**src/rtl/store_merge.sv**
```systemverilog
// Store merge unit: turns byte/half/word stores into aligned word read-modify-write sequences.
// Latency: word store writes one cycle after acceptance; byte/half read, merge, then write (3 cycles).
// Backpressure: req_ready is high only in IDLE; one request in flight. Optional trap: MISALIGN_TRAP_EN.
module store_merge #(
   parameter int ADDR_W = 32
) (
   input  logic              clk,
   input  logic              rst,
   input  logic              req_valid,
   output logic              req_ready,
   input  logic [ADDR_W-1:0] req_addr,
   input  logic [31:0]       req_wdata,
   input  logic [1:0]        req_size,
   output logic [ADDR_W-1:0] mem_addr,
   output logic              mem_rd,
   input  logic [31:0]       mem_rdata,
   output logic              mem_wr,
   output logic [31:0]       mem_wdata,
   output logic              done,
   output logic              misalign
);

   localparam logic [1:0] S_IDLE  = 2'd0;
   localparam logic [1:0] S_RD    = 2'd1;
   localparam logic [1:0] S_MERGE = 2'd2;
   localparam logic [1:0] S_WR    = 2'd3;

   logic [1:0]        state_q,     state_d;
   logic [ADDR_W-1:0] mem_addr_q,  mem_addr_d;
   logic [31:0]       mem_wdata_q, mem_wdata_d;
   logic              mem_rd_q,    mem_rd_d;
   logic              mem_wr_q,    mem_wr_d;
   logic              done_q,      done_d;
   // Only the narrow-store lane, low data half and size are needed after acceptance;
   // word stores forward req_wdata straight into mem_wdata at the accept edge.
   logic [1:0]        lane_q,      lane_d;
   logic [15:0]       wdata_q,     wdata_d;
   logic              half_q,      half_d;

`ifdef MISALIGN_TRAP_EN
   logic              misalign_q,  misalign_d;
   logic              req_trap;

   // Half on an odd byte, or a word not on a word boundary, is trapped instead of stored.
   assign req_trap = ((req_size == 2'b01) && req_addr[0]) ||
                     (req_size[1] && (req_addr[1:0] != 2'b00));
   assign misalign = misalign_q;
`else
   assign misalign = 1'b0;
`endif

   // Replace the addressed byte or halfword of the memory word with the store data.
   function automatic logic [31:0] merge_word(input logic [31:0] old_w,
                                              input logic [15:0] wd,
                                              input logic [1:0]  lane,
                                              input logic        half);
      logic [31:0] res;
      if (half) begin
         res = lane[1] ? {wd, old_w[15:0]} : {old_w[31:16], wd};
      end else begin
         case (lane)
            2'd0:    res = {old_w[31:8], wd[7:0]};
            2'd1:    res = {old_w[31:16], wd[7:0], old_w[7:0]};
            2'd2:    res = {old_w[31:24], wd[7:0], old_w[15:0]};
            default: res = {wd[7:0], old_w[23:0]};
         endcase
      end
      return res;
   endfunction

   // Next-state and next-output computation; strobes default low so they pulse for one cycle.
   always_comb begin
      state_d     = state_q;
      mem_addr_d  = mem_addr_q;
      mem_wdata_d = mem_wdata_q;
      mem_rd_d    = 1'b0;
      mem_wr_d    = 1'b0;
      done_d      = 1'b0;
      lane_d      = lane_q;
      wdata_d     = wdata_q;
      half_d      = half_q;
`ifdef MISALIGN_TRAP_EN
      misalign_d  = 1'b0;
`endif
      case (state_q)
         S_IDLE: begin
            if (req_valid) begin
               mem_addr_d = {req_addr[ADDR_W-1:2], 2'b00};
               lane_d     = req_addr[1:0];
               wdata_d    = req_wdata[15:0];
               half_d     = (req_size == 2'b01);
`ifdef MISALIGN_TRAP_EN
               if (req_trap) begin
                  // Pass through WR without a strobe so req_ready drops for one cycle.
                  state_d    = S_WR;
                  misalign_d = 1'b1;
                  done_d     = 1'b1;
               end else
`endif
               if (req_size[1]) begin
                  state_d     = S_WR;
                  mem_wr_d    = 1'b1;
                  mem_wdata_d = req_wdata;
                  done_d      = 1'b1;
               end else begin
                  state_d  = S_RD;
                  mem_rd_d = 1'b1;
               end
            end
         end
         S_RD: begin
            state_d = S_MERGE;
         end
         S_MERGE: begin
            // mem_rdata is valid this cycle, one cycle after the read strobe.
            mem_wdata_d = merge_word(mem_rdata, wdata_q, lane_q, half_q);
            mem_wr_d    = 1'b1;
            done_d      = 1'b1;
            state_d     = S_WR;
         end
         default: begin
            state_d = S_IDLE;
         end
      endcase
   end

   // State and output registers; reset aborts any request in flight.
   always_ff @(posedge clk) begin
      if (rst) begin
         state_q     <= S_IDLE;
         mem_addr_q  <= '0;
         mem_wdata_q <= '0;
         mem_rd_q    <= 1'b0;
         mem_wr_q    <= 1'b0;
         done_q      <= 1'b0;
         lane_q      <= '0;
         wdata_q     <= '0;
         half_q      <= 1'b0;
`ifdef MISALIGN_TRAP_EN
         misalign_q  <= 1'b0;
`endif
      end else begin
         state_q     <= state_d;
         mem_addr_q  <= mem_addr_d;
         mem_wdata_q <= mem_wdata_d;
         mem_rd_q    <= mem_rd_d;
         mem_wr_q    <= mem_wr_d;
         done_q      <= done_d;
         lane_q      <= lane_d;
         wdata_q     <= wdata_d;
         half_q      <= half_d;
`ifdef MISALIGN_TRAP_EN
         misalign_q  <= misalign_d;
`endif
      end
   end

   assign req_ready = (state_q == S_IDLE);
   assign mem_addr  = mem_addr_q;
   assign mem_wdata = mem_wdata_q;
   assign mem_rd    = mem_rd_q;
   assign mem_wr    = mem_wr_q;
   assign done      = done_q;

endmodule

```
**config.mk**
```make
export PLATFORM = asap7
export DESIGN_NAME = store_merge
export DESIGN_NICKNAME = d
export VERILOG_FILES = /design/src/rtl/store_merge.sv
export SDC_FILE = /design/constraint.sdc
export NUM_CORES = 1
export LEC_CHECK = 0
export BUFFER_PORTS_ARGS = -buffer_cell BUFx4_ASAP7_75t_R
export CORE_UTILIZATION = 53
export CORNER = BC
export CTS_CLUSTER_SIZE = 40
export DETAILED_ROUTE_END_ITERATION = 16
export PLACE_DENSITY = 0.85
export RECOVER_POWER = 25
export SETUP_SLACK_MARGIN = 40.0
export SLEW_MARGIN = 10
export SYNTH_ARGS = -nofsm -noshare
export SYNTH_HDL_FRONTEND = slang
export SYNTH_SLANG_ARGS = --single-unit
```
**constraint.sdc**
```tcl
# times in ps, capacitances in fF
create_clock -name clk -period 200 [get_ports clk]
set_input_delay 40 -clock clk [delete_from_list [all_inputs] [get_ports clk]]
set_output_delay 40 -clock clk [all_outputs]
set_load 2 [all_outputs]
```
**asap7_excerpts/config.mk**
```make
# Some lines of asap7/config.mk
# The design's config.mk overrides what is set with ?=.
export DONT_USE_CELLS          = *x1p*_ASAP7* *xp*_ASAP7*
export DONT_USE_CELLS          += SDF* ICG*
export MIN_ROUTING_LAYER       ?= M2
export MIN_CLK_ROUTING_LAYER   ?= M4
export MAX_ROUTING_LAYER       ?= M7
```
**asap7_excerpts/tech.lef**
```lef
# Some lines of asap7/lef/asap7_tech_1x_201209.lef
LAYER M2
  TYPE ROUTING ;
  DIRECTION HORIZONTAL ;
  WIDTH 0.018 ;
  PITCH 0.045 0.036 ;
END M2
LAYER M3
  TYPE ROUTING ;
  DIRECTION VERTICAL ;
  PITCH 0.036 ;
  WIDTH 0.018 ;
END M3
LAYER M4
  TYPE ROUTING ;
  DIRECTION HORIZONTAL ;
  PITCH 0.048 ;
  WIDTH 0.024 ;
END M4
LAYER M5
  TYPE ROUTING ;
  DIRECTION VERTICAL ;
  PITCH 0.048 ;
  WIDTH 0.024 ;
END M5
LAYER M6
  TYPE ROUTING ;
  DIRECTION HORIZONTAL ;
  PITCH 0.064 ;
  WIDTH 0.032 ;
END M6
LAYER M7
  TYPE ROUTING ;
  DIRECTION VERTICAL ;
  PITCH 0.064 ;
  WIDTH 0.032 ;
  TYPE ROUTING ;
  DIRECTION VERTICAL ;
END M7
# Some lines of asap7/lef/asap7sc7p5t_28_R_1x_220121a.lef
SITE asap7sc7p5t
  CLASS CORE ;
  SIZE 0.054 BY 0.270 ;
END asap7sc7p5t
```
**asap7_excerpts/setRC.tcl**
```tcl
# Some lines of asap7/setRC.tcl
# kohm/um and fF/um, for estimates until the routed wires are extracted.
set_layer_rc -layer M2 -resistance 4.62311E-02 -capacitance 1.84542E-01
set_layer_rc -layer M3 -resistance 3.63251E-02 -capacitance 1.53955E-01
set_layer_rc -layer M4 -resistance 2.03083E-02 -capacitance 1.89434E-01
set_layer_rc -layer M5 -resistance 1.93005E-02 -capacitance 1.71593E-01
set_layer_rc -layer M6 -resistance 1.18619E-02 -capacitance 1.76146E-01
set_layer_rc -layer M7 -resistance 1.25311E-02 -capacitance 1.47030E-01
set_wire_rc -signal -resistance 3.23151E-02 -capacitance 1.73323E-01
set_wire_rc -clock -resistance 5.13971E-02 -capacitance 1.44549E-01
```
**asap7_excerpts/cells.lib**
```liberty
/* Excerpt of the cell library that the flow read, with its values unchanged. It holds, for a
   selection of cell families, the type with the most instances after synthesis (run 1). Some cells
   of the worst setup path after layout (run 1) are included. Delay tables are given for some arcs
   of that path. Units and nominal conditions, the same in each file, are given once. Everything
   else is left out. */
/* asap7/lib/NLDM/asap7sc7p5t_AO_RVT_FF_nldm_211120.lib.gz */
library (asap7sc7p5t_AO_RVT_FF_nldm_211120) {
  delay_model : table_lookup;
  capacitive_load_unit (1,ff);
  leakage_power_unit : "1pW";
  time_unit : "1ps";
  voltage_unit : "1V";
  nom_temperature : 0;
  nom_voltage : 0.77;
  operating_conditions (PVT_0P77V_0C) {
    process : 1;
    temperature : 0;
    voltage : 0.77;
  }
  cell (AO21x1_ASAP7_75t_R) {
    area : 0.08748;
    leakage_power () {
      value : 82.0151;
    }
    pin (Y) {
      direction : output;
      function : "(A1 * A2) + (B)";
    }
    pin (A1) {
      direction : input;
      capacitance : 0.620008;
    }
    pin (A2) {
      direction : input;
      capacitance : 0.634173;
    }
    pin (B) {
      direction : input;
      capacitance : 0.634463;
    }
  }
}
/* asap7/lib/NLDM/asap7sc7p5t_INVBUF_RVT_FF_nldm_220122.lib.gz */
library (asap7sc7p5t_INVBUF_RVT_FF_nldm_211120) {
  lu_table_template (delay_template_7x7_x1) {
    variable_1 : input_net_transition;
    variable_2 : total_output_net_capacitance;
  }
  cell (BUFx2_ASAP7_75t_R) {
    area : 0.0729;
    leakage_power () {
      value : 86.9786;
    }
    pin (Y) {
      direction : output;
      function : "A";
    }
    pin (A) {
      direction : input;
      capacitance : 0.577042;
    }
  }
  cell (BUFx6f_ASAP7_75t_R) {
    area : 0.1458;
    pin (Y) {
      direction : output;
      function : "A";
      timing () {
        related_pin : "A";
        timing_sense : positive_unate;
        timing_type : combinational;
        cell_fall (delay_template_7x7_x1) {
          index_1 ("5, 10, 20, 40, 80, 160, 320");
          index_2 ("2.88, 5.76, 11.52, 23.04, 46.08, 92.16, 184.32");
          values ( \
            "11.6621, 13.293, 16.0337, 20.8956, 30.1405, 48.369, 84.7359", \
            "13.3651, 14.9841, 17.745, 22.5971, 31.841, 50.0699, 86.4332", \
            "16.4406, 18.0847, 20.795, 25.6444, 34.9128, 53.1437, 89.5148", \
            "20.8547, 22.59, 25.426, 30.38, 39.6808, 57.9089, 94.2168", \
            "27.0463, 28.9333, 31.9833, 37.1106, 46.4456, 64.7215, 101.006", \
            "35.7222, 37.8226, 41.1084, 46.4533, 55.8543, 74.0139, 110.301", \
            "48.2373, 50.5824, 54.2681, 60.1279, 69.7688, 87.9994, 124.265" \
          );
        }
      }
    }
    pin (A) {
      direction : input;
      capacitance : 1.33316;
    }
  }
  cell (INVx1_ASAP7_75t_R) {
    area : 0.04374;
    leakage_power () {
      value : 32.6162;
    }
    pin (Y) {
      direction : output;
      function : "!A";
    }
    pin (A) {
      direction : input;
      capacitance : 0.683716;
    }
  }
}
/* asap7/lib/NLDM/asap7sc7p5t_OA_RVT_FF_nldm_211120.lib.gz */
library (asap7sc7p5t_OA_RVT_FF_nldm_211120) {
  cell (OA211x2_ASAP7_75t_R) {
    area : 0.11664;
    leakage_power () {
      value : 109.87;
    }
    pin (Y) {
      direction : output;
      function : "(A1 * B * C) + (A2 * B * C)";
    }
    pin (A1) {
      direction : input;
      capacitance : 0.541166;
    }
    pin (A2) {
      direction : input;
      capacitance : 0.570419;
    }
    pin (B) {
      direction : input;
      capacitance : 0.437017;
    }
    pin (C) {
      direction : input;
      capacitance : 0.447261;
    }
  }
}
/* asap7/lib/NLDM/asap7sc7p5t_SIMPLE_RVT_FF_nldm_211120.lib.gz */
library (asap7sc7p5t_SIMPLE_RVT_FF_nldm_250407) {
  lu_table_template (delay_template_7x7) {
    variable_1 : input_net_transition;
    variable_2 : total_output_net_capacitance;
  }
  cell (NAND2x1_ASAP7_75t_R) {
    area : 0.08748;
    pin (Y) {
      direction : output;
      function : "(!A) + (!B)";
      timing () {
        related_pin : "B";
        timing_sense : negative_unate;
        timing_type : combinational;
        cell_rise (delay_template_7x7) {
          index_1 ("5, 10, 20, 40, 80, 160, 320");
          index_2 ("0.72, 1.44, 2.88, 5.76, 11.52, 23.04, 46.08");
          values ( \
            "6.22961, 8.31209, 12.2772, 19.9626, 35.14, 65.3641, 125.764", \
            "7.80387, 9.91639, 13.8902, 21.6295, 36.8554, 67.1283, 127.512", \
            "10.0462, 12.84, 17.2648, 25.0184, 40.2995, 70.6058, 131.058", \
            "13.3297, 16.99, 22.7989, 31.8865, 47.2529, 77.6117, 138.115", \
            "18.2496, 23.0692, 30.6842, 42.7136, 61.0688, 91.7357, 152.261", \
            "25.8527, 32.0535, 42.1948, 58.0262, 82.2779, 119.461, 180.477", \
            "38.1517, 46.3585, 59.5284, 80.5217, 112.785, 161.697, 236.168" \
          );
        }
      }
    }
    pin (A) {
      direction : input;
      capacitance : 1.07898;
    }
    pin (B) {
      direction : input;
      capacitance : 1.08055;
    }
  }
}
/* asap7/lib/NLDM/asap7sc7p5t_SEQ_RVT_FF_nldm_220123.lib */
library (asap7sc7p5t_SEQ_RVT_FF_nldm_220123) {
  lu_table_template (delay_template_7x7) {
    variable_1 : input_net_transition;
    variable_2 : total_output_net_capacitance;
  }
  cell (DFFHQNx1_ASAP7_75t_R) {
    area : 0.2916;
    leakage_power () {
      value : 150.698;
    }
    pin (QN) {
      direction : output;
      function : "IQN";
    }
    pin (CLK) {
      direction : input;
      capacitance : 0.52201;
    }
    pin (D) {
      direction : input;
      capacitance : 0.62135;
    }
    ff (IQN,IQNN) {
      clocked_on : "CLK";
      next_state : "!D";
    }
  }
  cell (DFFHQNx2_ASAP7_75t_R) {
    area : 0.30618;
    pin (QN) {
      direction : output;
      function : "IQN";
      timing () {
        related_pin : "CLK";
        timing_sense : non_unate;
        timing_type : rising_edge;
        cell_rise (delay_template_7x7) {
          index_1 ("5, 10, 20, 40, 80, 160, 320");
          index_2 ("1.44, 2.88, 5.76, 11.52, 23.04, 46.08, 92.16");
          values ( \
            "39.372, 43.2268, 49.3688, 59.2733, 76.0052, 106.951, 167.63", \
            "40.9389, 44.7913, 50.9558, 60.8703, 77.5924, 108.555, 169.221", \
            "43.5267, 47.3786, 53.5183, 63.422, 80.1542, 111.113, 171.782", \
            "47.2823, 51.1412, 57.2802, 67.1841, 83.9162, 114.87, 175.538", \
            "52.1248, 55.9769, 62.1195, 72.0223, 88.7403, 119.711, 180.383", \
            "58.4588, 62.3299, 68.4572, 78.3637, 95.096, 126.066, 186.81", \
            "66.1063, 69.956, 76.0898, 85.9963, 102.737, 133.757, 194.393" \
          );
        }
      }
    }
    pin (CLK) {
      direction : input;
      capacitance : 0.521959;
    }
    pin (D) {
      direction : input;
      capacitance : 0.621553;
    }
    ff (IQN,IQNN) {
      clocked_on : "CLK";
      next_state : "!D";
    }
  }
}
```
### Yosys cells after proc, flatten, opt, wreduce, memory -nomap -nowiden

Index checks and enable logic that the tools add are counted.

| operators by class | value |
|---|---|
| $mul | 0 |
| bitwise logic cells | 2 |
| shift-type cells | 0 |
| div/mod/pow operators | 0 |
| reductions and logical operators | 6 |
| order comparisons | 0 |
| equality and inequality tests | 7 |
| $add $sub $neg | 0 |
| multiplexer cells | 13 |

Operators by type and width:

| operator | count |
|---|---|
| $mux W32 | 4 |
| $pmux W32 S3 | 1 |
| $pmux W32 S2 | 1 |
| $eq A2 B1 Y1 const B | 3 |
| $pmux W2 S3 | 1 |
| $eq A2 B2 Y1 const B | 2 |
| $logic_not A2 Y1 | 2 |
| $mux W2 | 2 |
| $mux W1 | 3 |
| $reduce_and A3 Y1 | 1 |
| $reduce_or A3 Y1 | 1 |
| $ne A2 B1 Y1 const B | 1 |
| $ne A2 B2 Y1 const B | 1 |
| $not A1 Y1 | 2 |
| $pmux W1 S2 | 1 |
| $reduce_and A2 Y1 | 1 |
| $reduce_bool A2 Y1 | 1 |

| storage, ports and cells | value |
|---|---|
| logic and storage cells | 36 |
| memories kept | 0 |
| latch bits | 0 |
| output and inout port bits | 69 |
| bits in read-only memories | 0 |
| register bits after elaboration | 85 |
| RAM bits | 0 |

### Depth between registers and ports, before layout

Gate-level depths: netlist (run 1).

| depth | value |
|---|---|
| depth after elaboration | 4 |
| gate-level depth with buffers | 6 |
| mapped depth without buffers | 4 |

### Worst setup path after synthesis (run 1)

Ideal clock, no wire load.

| path | value |
|---|---|
| path type | input to register |
| start | in req_valid |
| end | reg mem_wdata_q[10], in the netlist mem_wdata[10] |
| setup slack | 43.0 ps |
| arrival time | 141.8 ps |
| stages on the path | 6 |
| library setup time | 15.2 ps |
| cell sequence | BUFx6f AND3x4 BUFx6f AO22x2 AOI221x1 OA31x2 |

| between the ends | value |
|---|---|
| cells in the longest elaborated chain, start to end | 2 |

RTL lines:

| item | line | text |
|---|---|---|
| start, declared | 9 | `input logic req_valid,` |
| $ne A2 B2 Y1 (no line) | n/a |  |
| $reduce_and A3 Y1 (no line) | n/a |  |
| end signal, assigned | 145 | `mem_wdata_q <= mem_wdata_d;` |
| end, declared | 30 | `logic [31:0] mem_wdata_q, mem_wdata_d;` |

No other way between the ends.
A chain may end at the register's enable or synchronous reset.

### Worst setup path after layout (run 1)

| path | value |
|---|---|
| start | reg state_q[1] |
| end | reg wdata_q[8] |

| between the ends | value |
|---|---|
| cells in the longest elaborated chain, start to end | 2 |

RTL lines:

| item | line | text |
|---|---|---|
| start, declared | 28 | `logic [1:0] state_q, state_d;` |
| start signal, assigned | 143 | `state_q <= state_d;` |
| $logic_not A2 Y1 | 85 | `case (state_q)` |
| $reduce_and A2 Y1 (no line) | n/a |  |
| end signal, assigned | 150 | `wdata_q <= wdata_d;` |
| end, declared | 37 | `logic [15:0] wdata_q, wdata_d;` |

No other way between the ends.

### Cells and area after synthesis (run 1), for the excerpt's cell types

Cells by type:

| cell | count | area of all instances (sq um) |
|---|---|---|
| INVx1 | 92 | 4.024 |
| DFFHQNx1 | 85 | 24.786 |
| AO21x1 | 76 | 6.648 |
| OA211x2 | 73 | 8.515 |
| BUFx2 | 37 | 2.697 |
| NAND2x1 | 27 | 2.362 |
| BUFx6f | 8 | 1.166 |
| types not in the excerpt (25) | 183 | 22.832 |
| total | 581 | 73.031 |

### Worst setup path after layout (run 1), arc by arc

With extracted wires. A load is pins plus wire; the timer also models wire resistance, so a delay can differ from the table's value at that load.

| start of the path | value |
|---|---|
| path type | register to register |
| clock arrival at the launching flip-flop | 48.8 ps |

Arc by arc:

| cell | timing arc | edges | wire delay to the input (ps) | slew at the input (ps) | output load (fF) | arc delay (ps) |
|---|---|---|---|---|---|---|
| DFFHQNx2 | CLK to QN | rise to rise | 0.0 | 21.0 | 1.66 | 44.3 |
| AND2x2 | B to Y | rise to rise | 0.1 | 15.7 | 2.15 | 18.6 |
| BUFx2 | A to Y | rise to rise | 0.3 | 10.8 | 11.55 | 28.1 |
| NAND2x1 | B to Y | rise to fall | 1.6 | 39.2 | 4.01 | 20.2 |
| BUFx6f | A to Y | fall to fall | 0.2 | 28.4 | 16.90 | 21.6 |
| NAND2x1 | B to Y | fall to rise | 6.8 | 29.4 | 0.59 | 11.0 |
| OA211x2 | B to Y | rise to rise | 0.0 | 14.0 | 0.71 | 20.4 |

| at the end point | value |
|---|---|
| arrival time | 222.2 ps |
| data required time | 240.6 ps |
| setup slack | 18.4 ps |

==> impl_results.md, run 1 <==
- Least-Margin Pin Slew: 74.67 ps
- IO Count: 170
- First-pass DRT Iterations: 4
- CTS sink count: 85
- Routed WL per cell: 2.210 um
- Yosys top cell area share: 33.94%
- H-tree levels: 3
- Fmax: 5.507 GHz
- GPL Wtd Cong: 0.5908
- Synth unique cells: 32
- Status: complete, no violations
- Initial Util: 53.93%
- Slew margin rel.: 76.67%
- Remaining Overflow, GRT: 0
- CTS tree: done
- Cts bufs inserted: 9
- Vias: 6,406
- Final worst slack: 18.40 ps
- Min Tclk post-route: 181.6 ps
- Layout cell share with drive strength beyond 1: 51.90%
- Area delta synth->final: 34.80%
- Peak fanout along the critical path: 18
- Detailed Place HPWL: 1369 um
- Global-route wire length before repair: 2857 um
- Clk root buf: BUFx4
- Drt total wl: 1936 um
- ANT cells: 0
- Pre-CTS setup slack: 17.31 ps
- Die ar.: 188.7 um^2
- Final hold vios: 0
- PD cells: 20,390 nW/um^2
- Arrival @ worst endpoint: 222 ps
- Vias per Instance: 7.313
- Crit end category: register
- Core ar.: 135.4 um^2
- Max clock buf depth: 2
- MaxCap Viol Count: 0
- Drc violations: 0
- Final Net Count: 886
- Row cnt: 43
- Cells after synthesis: 581
- Largest net degree at the start of global routing: 41
- DIE HEIGHT: 13.74 um
- All-Layer GR Usage: 11.68%
- Post-synth top area cell: DFFHQNx1
- Post-synthesis register bit count: 85
- Final Setup Violations: 0
- Antenna-violating nets left: 0
- Final core occ: 72.70%
- Die X: 13.74 um
- Worst endpoint required time: 241 ps
- Vias in the first global route: 5,969
- Crit share post-route: 90.80%
- DRT iter0 DRCs: 94
- Unrepaired setup endpoints after global routing: true
- Startpoint Class: register
- Cell area after synthesis: 73.03 um^2
- Peak VDD IR: 8.433 mV
- Synth Area per Inst: 0.1257 um^2
- Clock skew: 3.329 ps
- TNS Setup: 0 ps
- Area contributors post-synth: DFFHQNx1, OA211x2, AO21x1, INVx1, OA31x2
- Worst-Skew Late Latency: 49 ps
- Buffers on Ports: 166
- Hold WC Path Type: in2reg
- Pwr Total: 2.007 mW
- Lkg Pwr: 62.43 nW
- Crit Path Category: reg2reg
- Seq/Total Area, Yosys: 33.94%
- Slew Viols, Final: 0
- Hold-fix buffers, CTS: 0
- Clk slew on worst S/H paths: 22 ps
- YS warnings: 1
through the flow:
stage | hold WS (ps) | area (um^2) | instances
2_1_floorplan | 34.45 | 73.12 | 583
3_3_place_gp | 36.03 | 89.62 | 800
3_5_place_dp | 35.61 | 89.62 | 800
4_1_cts | 10.12 | 94.96 | 847
5_1_grt | 9.991 | 98.44 | 876
6_report | 11.15 | 98.44 | 876
sequential cells by signal, indices dropped and copies added (netlist names):
name and flops:
mem_rd 1, state_q 2, done 1, mem_addr 30
wdata_q 16, lane_q 2, half_q 1, mem_wdata 32
routing by layer:
layer	wire length (um)	track usage [%]	up-vias	share of wire [%]
M6	0	0	0	0
M1	-	-	2427	-
M3	929	23.13	574	48
M2	621	24.12	3288	32
M4	290	5.245	113	15
M5	95	4.779	4	4.9
M7	0	0	-	0
cell usage in the layout (no fill, tap or decap), types with 10 or more instances in the layout:
master,netlist,routed
NAND2x1,27,27
AND3x1,15,15
INVx1,92,92
DFFHQNx1,85,82
OA31x2,16,16
BUFx4,1,137
AND2x2,10,10
OA21x2,17,17
BUFx3,8,64
BUFx4f,2,41
OA211x2,73,73
NOR2x1,17,17
OR3x1,10,10
AO21x1,76,75
AOI21x1,10,10
critical path, cell delays in order (launching register included):
cell and delay (ps):
DFFHQNx2 44, AND2x2 19, BUFx2 28, NAND2x1 20, BUFx6f 22, NAND2x1 11, OA211x2 20
where the power goes:
part	switching (mW)	total (mW)	internal (mW)	leakage, nW
Sequential	0.0424	0.781	0.739	13.8
Combinational	0.339	0.762	0.422	46.9
Clock	0.249	0.464	0.216	1.66
cell type report:
class                           instances  area [um^2]
Inverter                               96        4.287
Clock inverter                          4       0.6415
Tap cell                               86        2.508
Clock buffer                           12        1.589
Fill cell                             636        36.97
Multi-Input combinational cell        343        38.93
Sequential cell                        85        24.83
Timing Repair Buffer                  247        25.53
Tie cell                                3       0.1312
cells by family (layout without fill, tap and decap cells):
group / after synthesis / after routing / synth area share (%)
compound gates: 248 / 248 / 41.19
buf+inv: 153 / 359 / 12.90
simple gates: 94 / 95 / 11.92
flops: 85 / 85 / 33.94
other cells: 1 / 3 / 0.05989
what timing repair did:
| item | in CTS | in global routing |
|---|---|---|
| gates resized for setup | 14 | 81 |
| setup buffers | 30 | 26 |
| endpoints found under the setup margin | 94 | 141 |
| cloned | 1 | 3 |
| pin swaps | 1 | 5 |
synth_stat cells, drive strengths merged:
cell type   n
BUF        57
TIELO       1
OAI22       8
OA21       17
AND3       16
NOR3        1
AO221       8
OAI21       8
OR2         8
AOI221      8
OA31       16
AND2       11
OR3        10
AOI211      8
AOI21      10
DFFHQN     85
OA211      73
AO22       16
INV        96
AO21       76
NOR2       17
NAND2      31
final timing paths:
| check | to | slack [ps] | startpoint | cells after the start |
|---|---|---|---|---|
| setup / recovery | wdata_q[8] | 18 | state_q[1] | 6 |
| setup reg to reg | wdata_q[8] | 18 | state_q[1] | 6 |
| hold reg to reg | mem_wdata[21] | 47 | mem_wdata[21] | 2 |
| hold / removal | mem_wdata[22] | 11 | mem_rdata[22] | 3 |
Power figures use the tool's default switching activity.
==> run 2: changes to the inputs <==
Settings changed: GPL_TIMING_DRIVEN from default to 0.
==> run 2 against run 1 <==
Against the previous run: cell count increased by 3.5%; sequential cell count is the same; largest power group is now combinational logic; largest cell class unchanged; clock power shrank 6.3%; sequential power shrank 0.6%.
==> impl_results.md, run 2 (synthesis gave the netlist of run 1 again) <==
- Status: complete, no violations (unchanged)
- Min Tclk post-route: 188.8 ps (was 181.6 ps)
- CTS tree: done (unchanged)
- Worst R2R Start: state_q[1] (unchanged)
- Largest net degree at the start of global routing: 17 (was 41)
- IO Count: 170 (unchanged)
- Global-route wire length before repair: 3027 um (was 2857 um)
- Die X: 13.74 um (unchanged)
- Core ar.: 135.4 um^2 (unchanged)
- Peak VDD IR: 8.239 mV (was 8.433 mV)
- All-Layer GR Usage: 12.39% (was 11.68%)
- Least-Margin Pin Slew: 53.40 ps (was 74.67 ps)
- Row cnt: 43 (unchanged)
- First-pass DRT Iterations: 4 (unchanged)
- Area of the multi-input gates: 38.86 um^2 (was 38.93 um^2)
- Unrepaired setup endpoints after global routing: true (unchanged)
- Total internal power: 1.361 mW (was 1.376 mW)
- Initial Util: 53.93% (unchanged)
- Crit end category: output pin (was register)
- Max clock buf depth: 2 (unchanged)
- Vias: 6,411 (was 6,406)
- ANT cells: 0 (unchanged)
- Area of placed instances: 92.47 um^2 (was 89.62 um^2)
- Routed WL per cell: 2.201 um (was 2.210 um)
- Worst-Skew Late Latency: 50 ps (was 49 ps)
- Layout cell share with drive strength beyond 1: 53.35% (was 51.90%)
- Net switching power: 0.6608 mW (was 0.6305 mW)
- Peak fanout along the critical path: 2 (was 18)
- Cell Count Post-Placement: 834 (was 800)
- Remaining Overflow, GRT: 0 (unchanged)
- Setup crit start: state_q[1] (unchanged)
- Startpoint Class: register (unchanged)
- Post-Layout Cell Count: 907 (was 876)
- GPL Wtd Cong: 0.5965 (was 0.5908)
- PD cells: 19,890 nW/um^2 (was 20,390 nW/um^2)
- Vias per Instance: 7.068 (was 7.313)
- Fillers: 639 (was 636)
- Drt total wl: 1996 um (was 1936 um)
- Slew Viols, Final: 0 (unchanged)
- Final worst slack: 11.18 ps (was 18.40 ps)
- Die ar.: 188.7 um^2 (unchanged)
- Final hold vios: 0 (unchanged)
- CTS sink count: 85 (unchanged)
- Crit Path Category: reg2out (was reg2reg)
- Worst endpoint required time: 160 ps (was 241 ps)
- Antenna-violating nets left: 0 (unchanged)
- Commonest non-fill, non-tap cells in the layout: BUFx4, INVx1, DFFHQNx1 (unchanged)
- Buffers on Ports: 165 (was 166)
- Reg power frac: 38.4% (was 38.9%)
- Switching Fraction: 32.69% (was 31.41%)
- Final Net Count: 917 (was 886)
- TNS Setup: 0 ps (unchanged)
- Pre-CTS setup slack: 28.22 ps (was 17.31 ps)
- Drc violations: 0 (unchanged)
- MaxCap Viol Count: 0 (unchanged)
- Clock skew: 3.607 ps (was 3.329 ps)
- Vias in the first global route: 6,084 (was 5,969)
- FF+latch area: 24.79 um^2 (was 24.83 um^2)
- H-tree levels: 3 (unchanged)
- Slew margin rel.: 83.31% (was 76.67%)
- Clk root buf: BUFx4 (unchanged)
- Clock power frac: 21.5% (was 23.1%)
- Hold WC Path Type: in2reg (unchanged)
- Cts bufs inserted: 9 (unchanged)
- Lkg Pwr: 65.39 nW (was 62.43 nW)
- Final Setup Violations: 0 (unchanged)
- Hold-fix buffers, CTS: 0 (unchanged)
- Commonest non-fill, non-tap cell in the layout: BUFx4 (unchanged)
- Arrival @ worst endpoint: 149 ps (was 222 ps)
- Crit share post-route: 94.41% (was 90.80%)
- Area delta synth->final: 39.17% (was 34.80%)
- DIE HEIGHT: 13.74 um (unchanged)
- Final instance area: 101.6 um^2 (was 98.44 um^2)
- Fmax: 5.296 GHz (was 5.507 GHz)
- Max reg flops: 32 (unchanged)
- Detailed Place HPWL: 1525 um (was 1369 um)
- Hold path startpoint: mem_rdata[22] (unchanged)
- DRT iter0 DRCs: 127 (was 94)
- Clk slew on worst S/H paths: 22 ps (about the same)
- Comb pwr share: 40.1% (was 38.0%)
==> run 2: cell types whose count changed in the layout (fill, tap and decap cells not counted), sizes merged <==
cell | previous run | this run
INV | 99 | 101
AND3 | 17 | 16
BUF | 259 | 289
==> run 2: layer usage <==
metal	share of wire, %	wire, um	up-vias	GRT usage [%]
M4	14	277	107	5.765
M2	33	655	3276	25.68
M1	-	-	2487	-
M5	4.3	85	2	4.041
M3	49	977	539	25.01
M7	0	0	-	0
M6	0.050	1	0	0
==> run 2: final cells by class <==
class                   count  area share, %
multi-input cells         342          38.23
flip-flops and latches     85          24.39
repair buffers            222          23.01
plain buffers              57          5.552
inverters                  96          4.232
well taps                  86          2.467
clock buffers              10          1.133
clock inverters             6         0.8607
tie cells                   3         0.1291
==> run 2: power groups by stage <==
stage | clock network, mW | logic (mW) | registers [mW]
floorplan | 0 | 0.465 | 0.801
global placement | 0 | 0.680 | 0.806
detailed placement | 0 | 0.687 | 0.807
CTS | 0.432 | 0.757 | 0.776
global route | 0.454 | 0.835 | 0.780
finish | 0.435 | 0.810 | 0.776
==> run 2: worst max-delay path, cell delays in order (launching register included) <==
cell and delay (ps):
DFFHQNx1 37, BUFx4 21, AND2x4 15, BUFx6f 12, BUFx6f 12
==> run 2: metrics by stage <==
| step | utilization, % | power [mW] | hold slack (ps) |
|---|---|---|---|
| detailed placement | 68.28 | 1.494 | 35.43 |
| global route | 75.05 | 2.069 | 9.330 |
| global placement | 68.28 | 1.486 | 35.39 |
| finish | 75.05 | 2.022 | 10.11 |
| floorplan | - | 1.266 | 34.45 |
| CTS | 72.59 | 1.965 | 9.718 |
==> run 2: repair_timing <==
| action | in CTS | in global routing |
|---|---|---|
| pin swaps | 1 | 25 |
| setup endpoints to repair | 55 | 126 |
| cloned | 1 | 3 |
| setup buffers | 35 | 18 |
| endpoints found under the hold margin | 0 | 0 |
| resized for setup | 26 | 93 |
==> run 2: final timing paths <==
kind	end	depth (start not counted)	slack, ps
worst max register to register	wdata_q[9]	8	17
worst min-delay path	mem_wdata[22]	3	10
worst max-delay path	req_ready	4	11
worst min register to register	mem_wdata[7]	2	45
==> run 3: changes to the inputs <==
Settings changed: CORE_MARGIN from default to 1.2, HOLD_SLACK_MARGIN from default to 3.0.
==> run 3 against run 2 <==
Against the previous run: total power shrank 2.7%; final area grew 0.16%; largest cell class unchanged; routed wire length grew 6.0%.
==> impl_results.md, run 3 (synthesis gave the netlist of run 1 again) <==
- Status: complete, no violations (unchanged)
- Drt total wl: 2115 um (was 1996 um)
- Final Setup Violations: 0 (unchanged)
- Initial Util: 55.21% (was 53.93%)
- Die ar.: 199.9 um^2 (was 188.7 um^2)
- Remaining Overflow, GRT: 0 (unchanged)
- DIE HEIGHT: 14.14 um (was 13.74 um)
- Clock power frac: 18.3% (was 21.5%)
- Slew margin rel.: 83.32% (was 83.31%)
- Layout cell share with drive strength beyond 1: 54.13% (was 53.35%)
- Net switching power: 0.6218 mW (was 0.6608 mW)
- CP Cell Sequence: BUFx6f, AND2x4, BUFx3, BUFx6f, NAND2x2, BUFx6f, BUFx12f, NAND2x1, OA211x2 (was BUFx4, AND2x4, BUFx6f, BUFx6f)
- Arrival @ worst endpoint: 229 ps (was 149 ps)
- PD cells: 19,330 nW/um^2 (was 19,890 nW/um^2)
- Reg power frac: 39.6% (was 38.4%)
- Cts bufs inserted: 9 (unchanged)
- Top Family by Delay on Critical Path: buffers and inverters (unchanged)
- Least-Margin Pin Slew: 53.36 ps (was 53.40 ps)
- DRT iter0 DRCs: 148 (was 127)
- Slew Viols, Final: 0 (unchanged)
- Slowest CP cell: DFFHQNx1 (unchanged)
- Clock skew: 3.515 ps (was 3.607 ps)
- TNS Setup: 0 ps (unchanged)
- Unrepaired setup endpoints after global routing: true (unchanged)
- Vias: 6,618 (was 6,411)
- Routed WL per cell: 2.329 um (was 2.201 um)
- Lkg Pwr: 65.88 nW (was 65.39 nW)
- Worst R2R Start: state_q[0] (was state_q[1])
- Worst Reg-to-Reg Cells: 9 (was 8)
- Hold Path Sink: mem_wdata[17] (was mem_wdata[22])
- Flop2flop setup slack: 12 ps (was 17 ps)
- GPL Wtd Cong: 0.6092 (was 0.5965)
- Crit share post-route: 94.01% (was 94.41%)
- Buffers on Ports: 165 (unchanged)
- Worst-Skew Late Latency: 49 ps (was 50 ps)
- IO Count: 170 (unchanged)
- ANT cells: 0 (unchanged)
- Crit end category: register (was output pin)
- Worst Hold Depth: 3 (unchanged)
- Most frequent CP cell: BUFx6f (unchanged)
- Clk slew on worst S/H paths: 20 ps (was 22 ps)
- Final Net Count: 921 (was 917)
- Clk root buf: BUFx4 (unchanged)
- Max clock buf depth: 2 (unchanged)
- Hold path startpoint: mem_rdata[17] (was mem_rdata[22])
- Commonest non-fill, non-tap cell in the layout: BUFx4 (unchanged)
- Peak fanout along the critical path: 8 (was 2)
- Comb pwr share: 42.1% (was 40.1%)
- Pre-CTS setup slack: 26.39 ps (was 28.22 ps)
- H-tree levels: 3 (unchanged)
- Fmax: 5.318 GHz (was 5.296 GHz)
- Crit Path Category: reg2reg (was reg2out)
- Area delta synth->final: 39.39% (was 39.17%)
- Worst endpoint required time: 241 ps (was 160 ps)
- Die X: 14.14 um (was 13.74 um)
- Largest net degree at the start of global routing: 14 (was 17)
- Global-route wire length before repair: 3108 um (was 3027 um)
- Total internal power: 1.346 mW (was 1.361 mW)
- First-pass DRT Iterations: 4 (unchanged)
- Drc violations: 0 (unchanged)
- Vias in the first global route: 6,095 (was 6,084)
- Row cnt: 42 (was 43)
- Core ar.: 132.3 um^2 (was 135.4 um^2)
- Buf+Inv Stages, Crit Path: 5 (was 3)
- Commonest non-fill, non-tap cells in the layout: BUFx4, INVx1, DFFHQNx1 (unchanged)
- Max reg flops: 32 (unchanged)
- FF+latch area: 24.79 um^2 (unchanged)
- CTS sink count: 85 (unchanged)
- Detailed Place HPWL: 1571 um (was 1525 um)
- CTS tree: done (unchanged)
- Fillers: 645 (was 639)
- Min Tclk post-route: 188.0 ps (was 188.8 ps)
- Peak VDD IR: 7.308 mV (was 8.239 mV)
- MaxCap Viol Count: 0 (unchanged)
- Hold WC Path Type: in2reg (unchanged)
- Area of the multi-input gates: 39.12 um^2 (was 38.86 um^2)
- Hold-fix buffers, CTS: 0 (unchanged)
- Antenna-violating nets left: 0 (unchanged)
- Switching Fraction: 31.60% (was 32.69%)
- All-Layer GR Usage: 12.42% (was 12.39%)
- Startpoint Class: register (unchanged)
- Final hold vios: 0 (unchanged)
- Vias per Instance: 7.289 (was 7.068)
- Crit Reg-Reg Endpoint: wdata_q[11] (was wdata_q[9])
- Final worst slack: 11.97 ps (was 11.18 ps)
- CP peak stage delay: 42 ps (was 37 ps)
## run 3: changes by cell type in the layout (fill, tap and decap cells not counted), moves of 2 or more
cell     change
BUFx4       +36
BUFx4f      -35
NAND2x1      -5
NAND2x2      +5
BUFx12f      +4
INVx6        -3
AO22x1       -2
AO22x2       +2
INVx3        +2
## run 3: final cells by class
cell class | instances | area share (%)
tie | 3 | 0.1289
clock inverter | 4 | 0.2864
sequential | 85 | 24.35
buffer | 57 | 5.887
inverter | 96 | 4.211
tap | 84 | 2.406
multi-input combinational | 342 | 38.43
timing repair buffer | 226 | 23.22
clock buffer | 11 | 1.089
## run 3: power groups by stage
stage          clock network (mW)  logic [mW]  registers [mW]
3_3_place_gp                    0       0.682           0.806
3_5_place_dp                    0       0.688           0.808
6_report                    0.359       0.829           0.780
2_1_floorplan                   0       0.465           0.801
4_1_cts                     0.361       0.769           0.779
5_1_grt                     0.381       0.856           0.782
## run 3: per-stage QoR
step	area [um^2]	hold WS [ps]	util, %	total power, mW	std cells
floorplan	73.12	34.45	-	1.266	583
global placement	92.41	35.35	69.86	1.488	832
detailed placement	92.41	35.58	69.86	1.496	832
CTS	98.30	11.58	74.32	1.909	882
global route	101.8	9.057	76.96	2.019	908
finish	101.8	12.35	76.96	1.968	908
## run 3: timing repair
| item | in CTS | in global routing |
|---|---|---|
| setup endpoints to repair | 56 | 141 |
| pin swaps | 3 | 29 |
| setup buffers | 31 | 22 |
| gates resized for setup | 46 | 78 |
| gates cloned | 4 | 4 |
## run 3: worst max path at each step
stage	slack, ps	cells past startpoint	start	end
floorplan	43	6	req_valid	mem_wdata[10]
CTS	16	4	state_q[0]	req_ready
detailed placement	26	6	req_size[1]	mem_wdata[9]
global route	11	9	state_q[0]	wdata_q[11]
finish	12	9	state_q[0]	wdata_q[11]
global placement	28	6	req_size[1]	mem_wdata[9]
## run 3: worst min-delay path, stage by stage
cell      delay, ps
BUFx4            16
AOI211x1         11
OAI22x1           7
## run 3: layer usage
layer	vias up	wire (um)	GRT usage, %
M3	579	1000	24.37
M7	-	0	0
M4	110	318	5.677
M6	0	0	0
M1	2494	-	-
M5	2	111	4.778
M2	3433	684	26.10
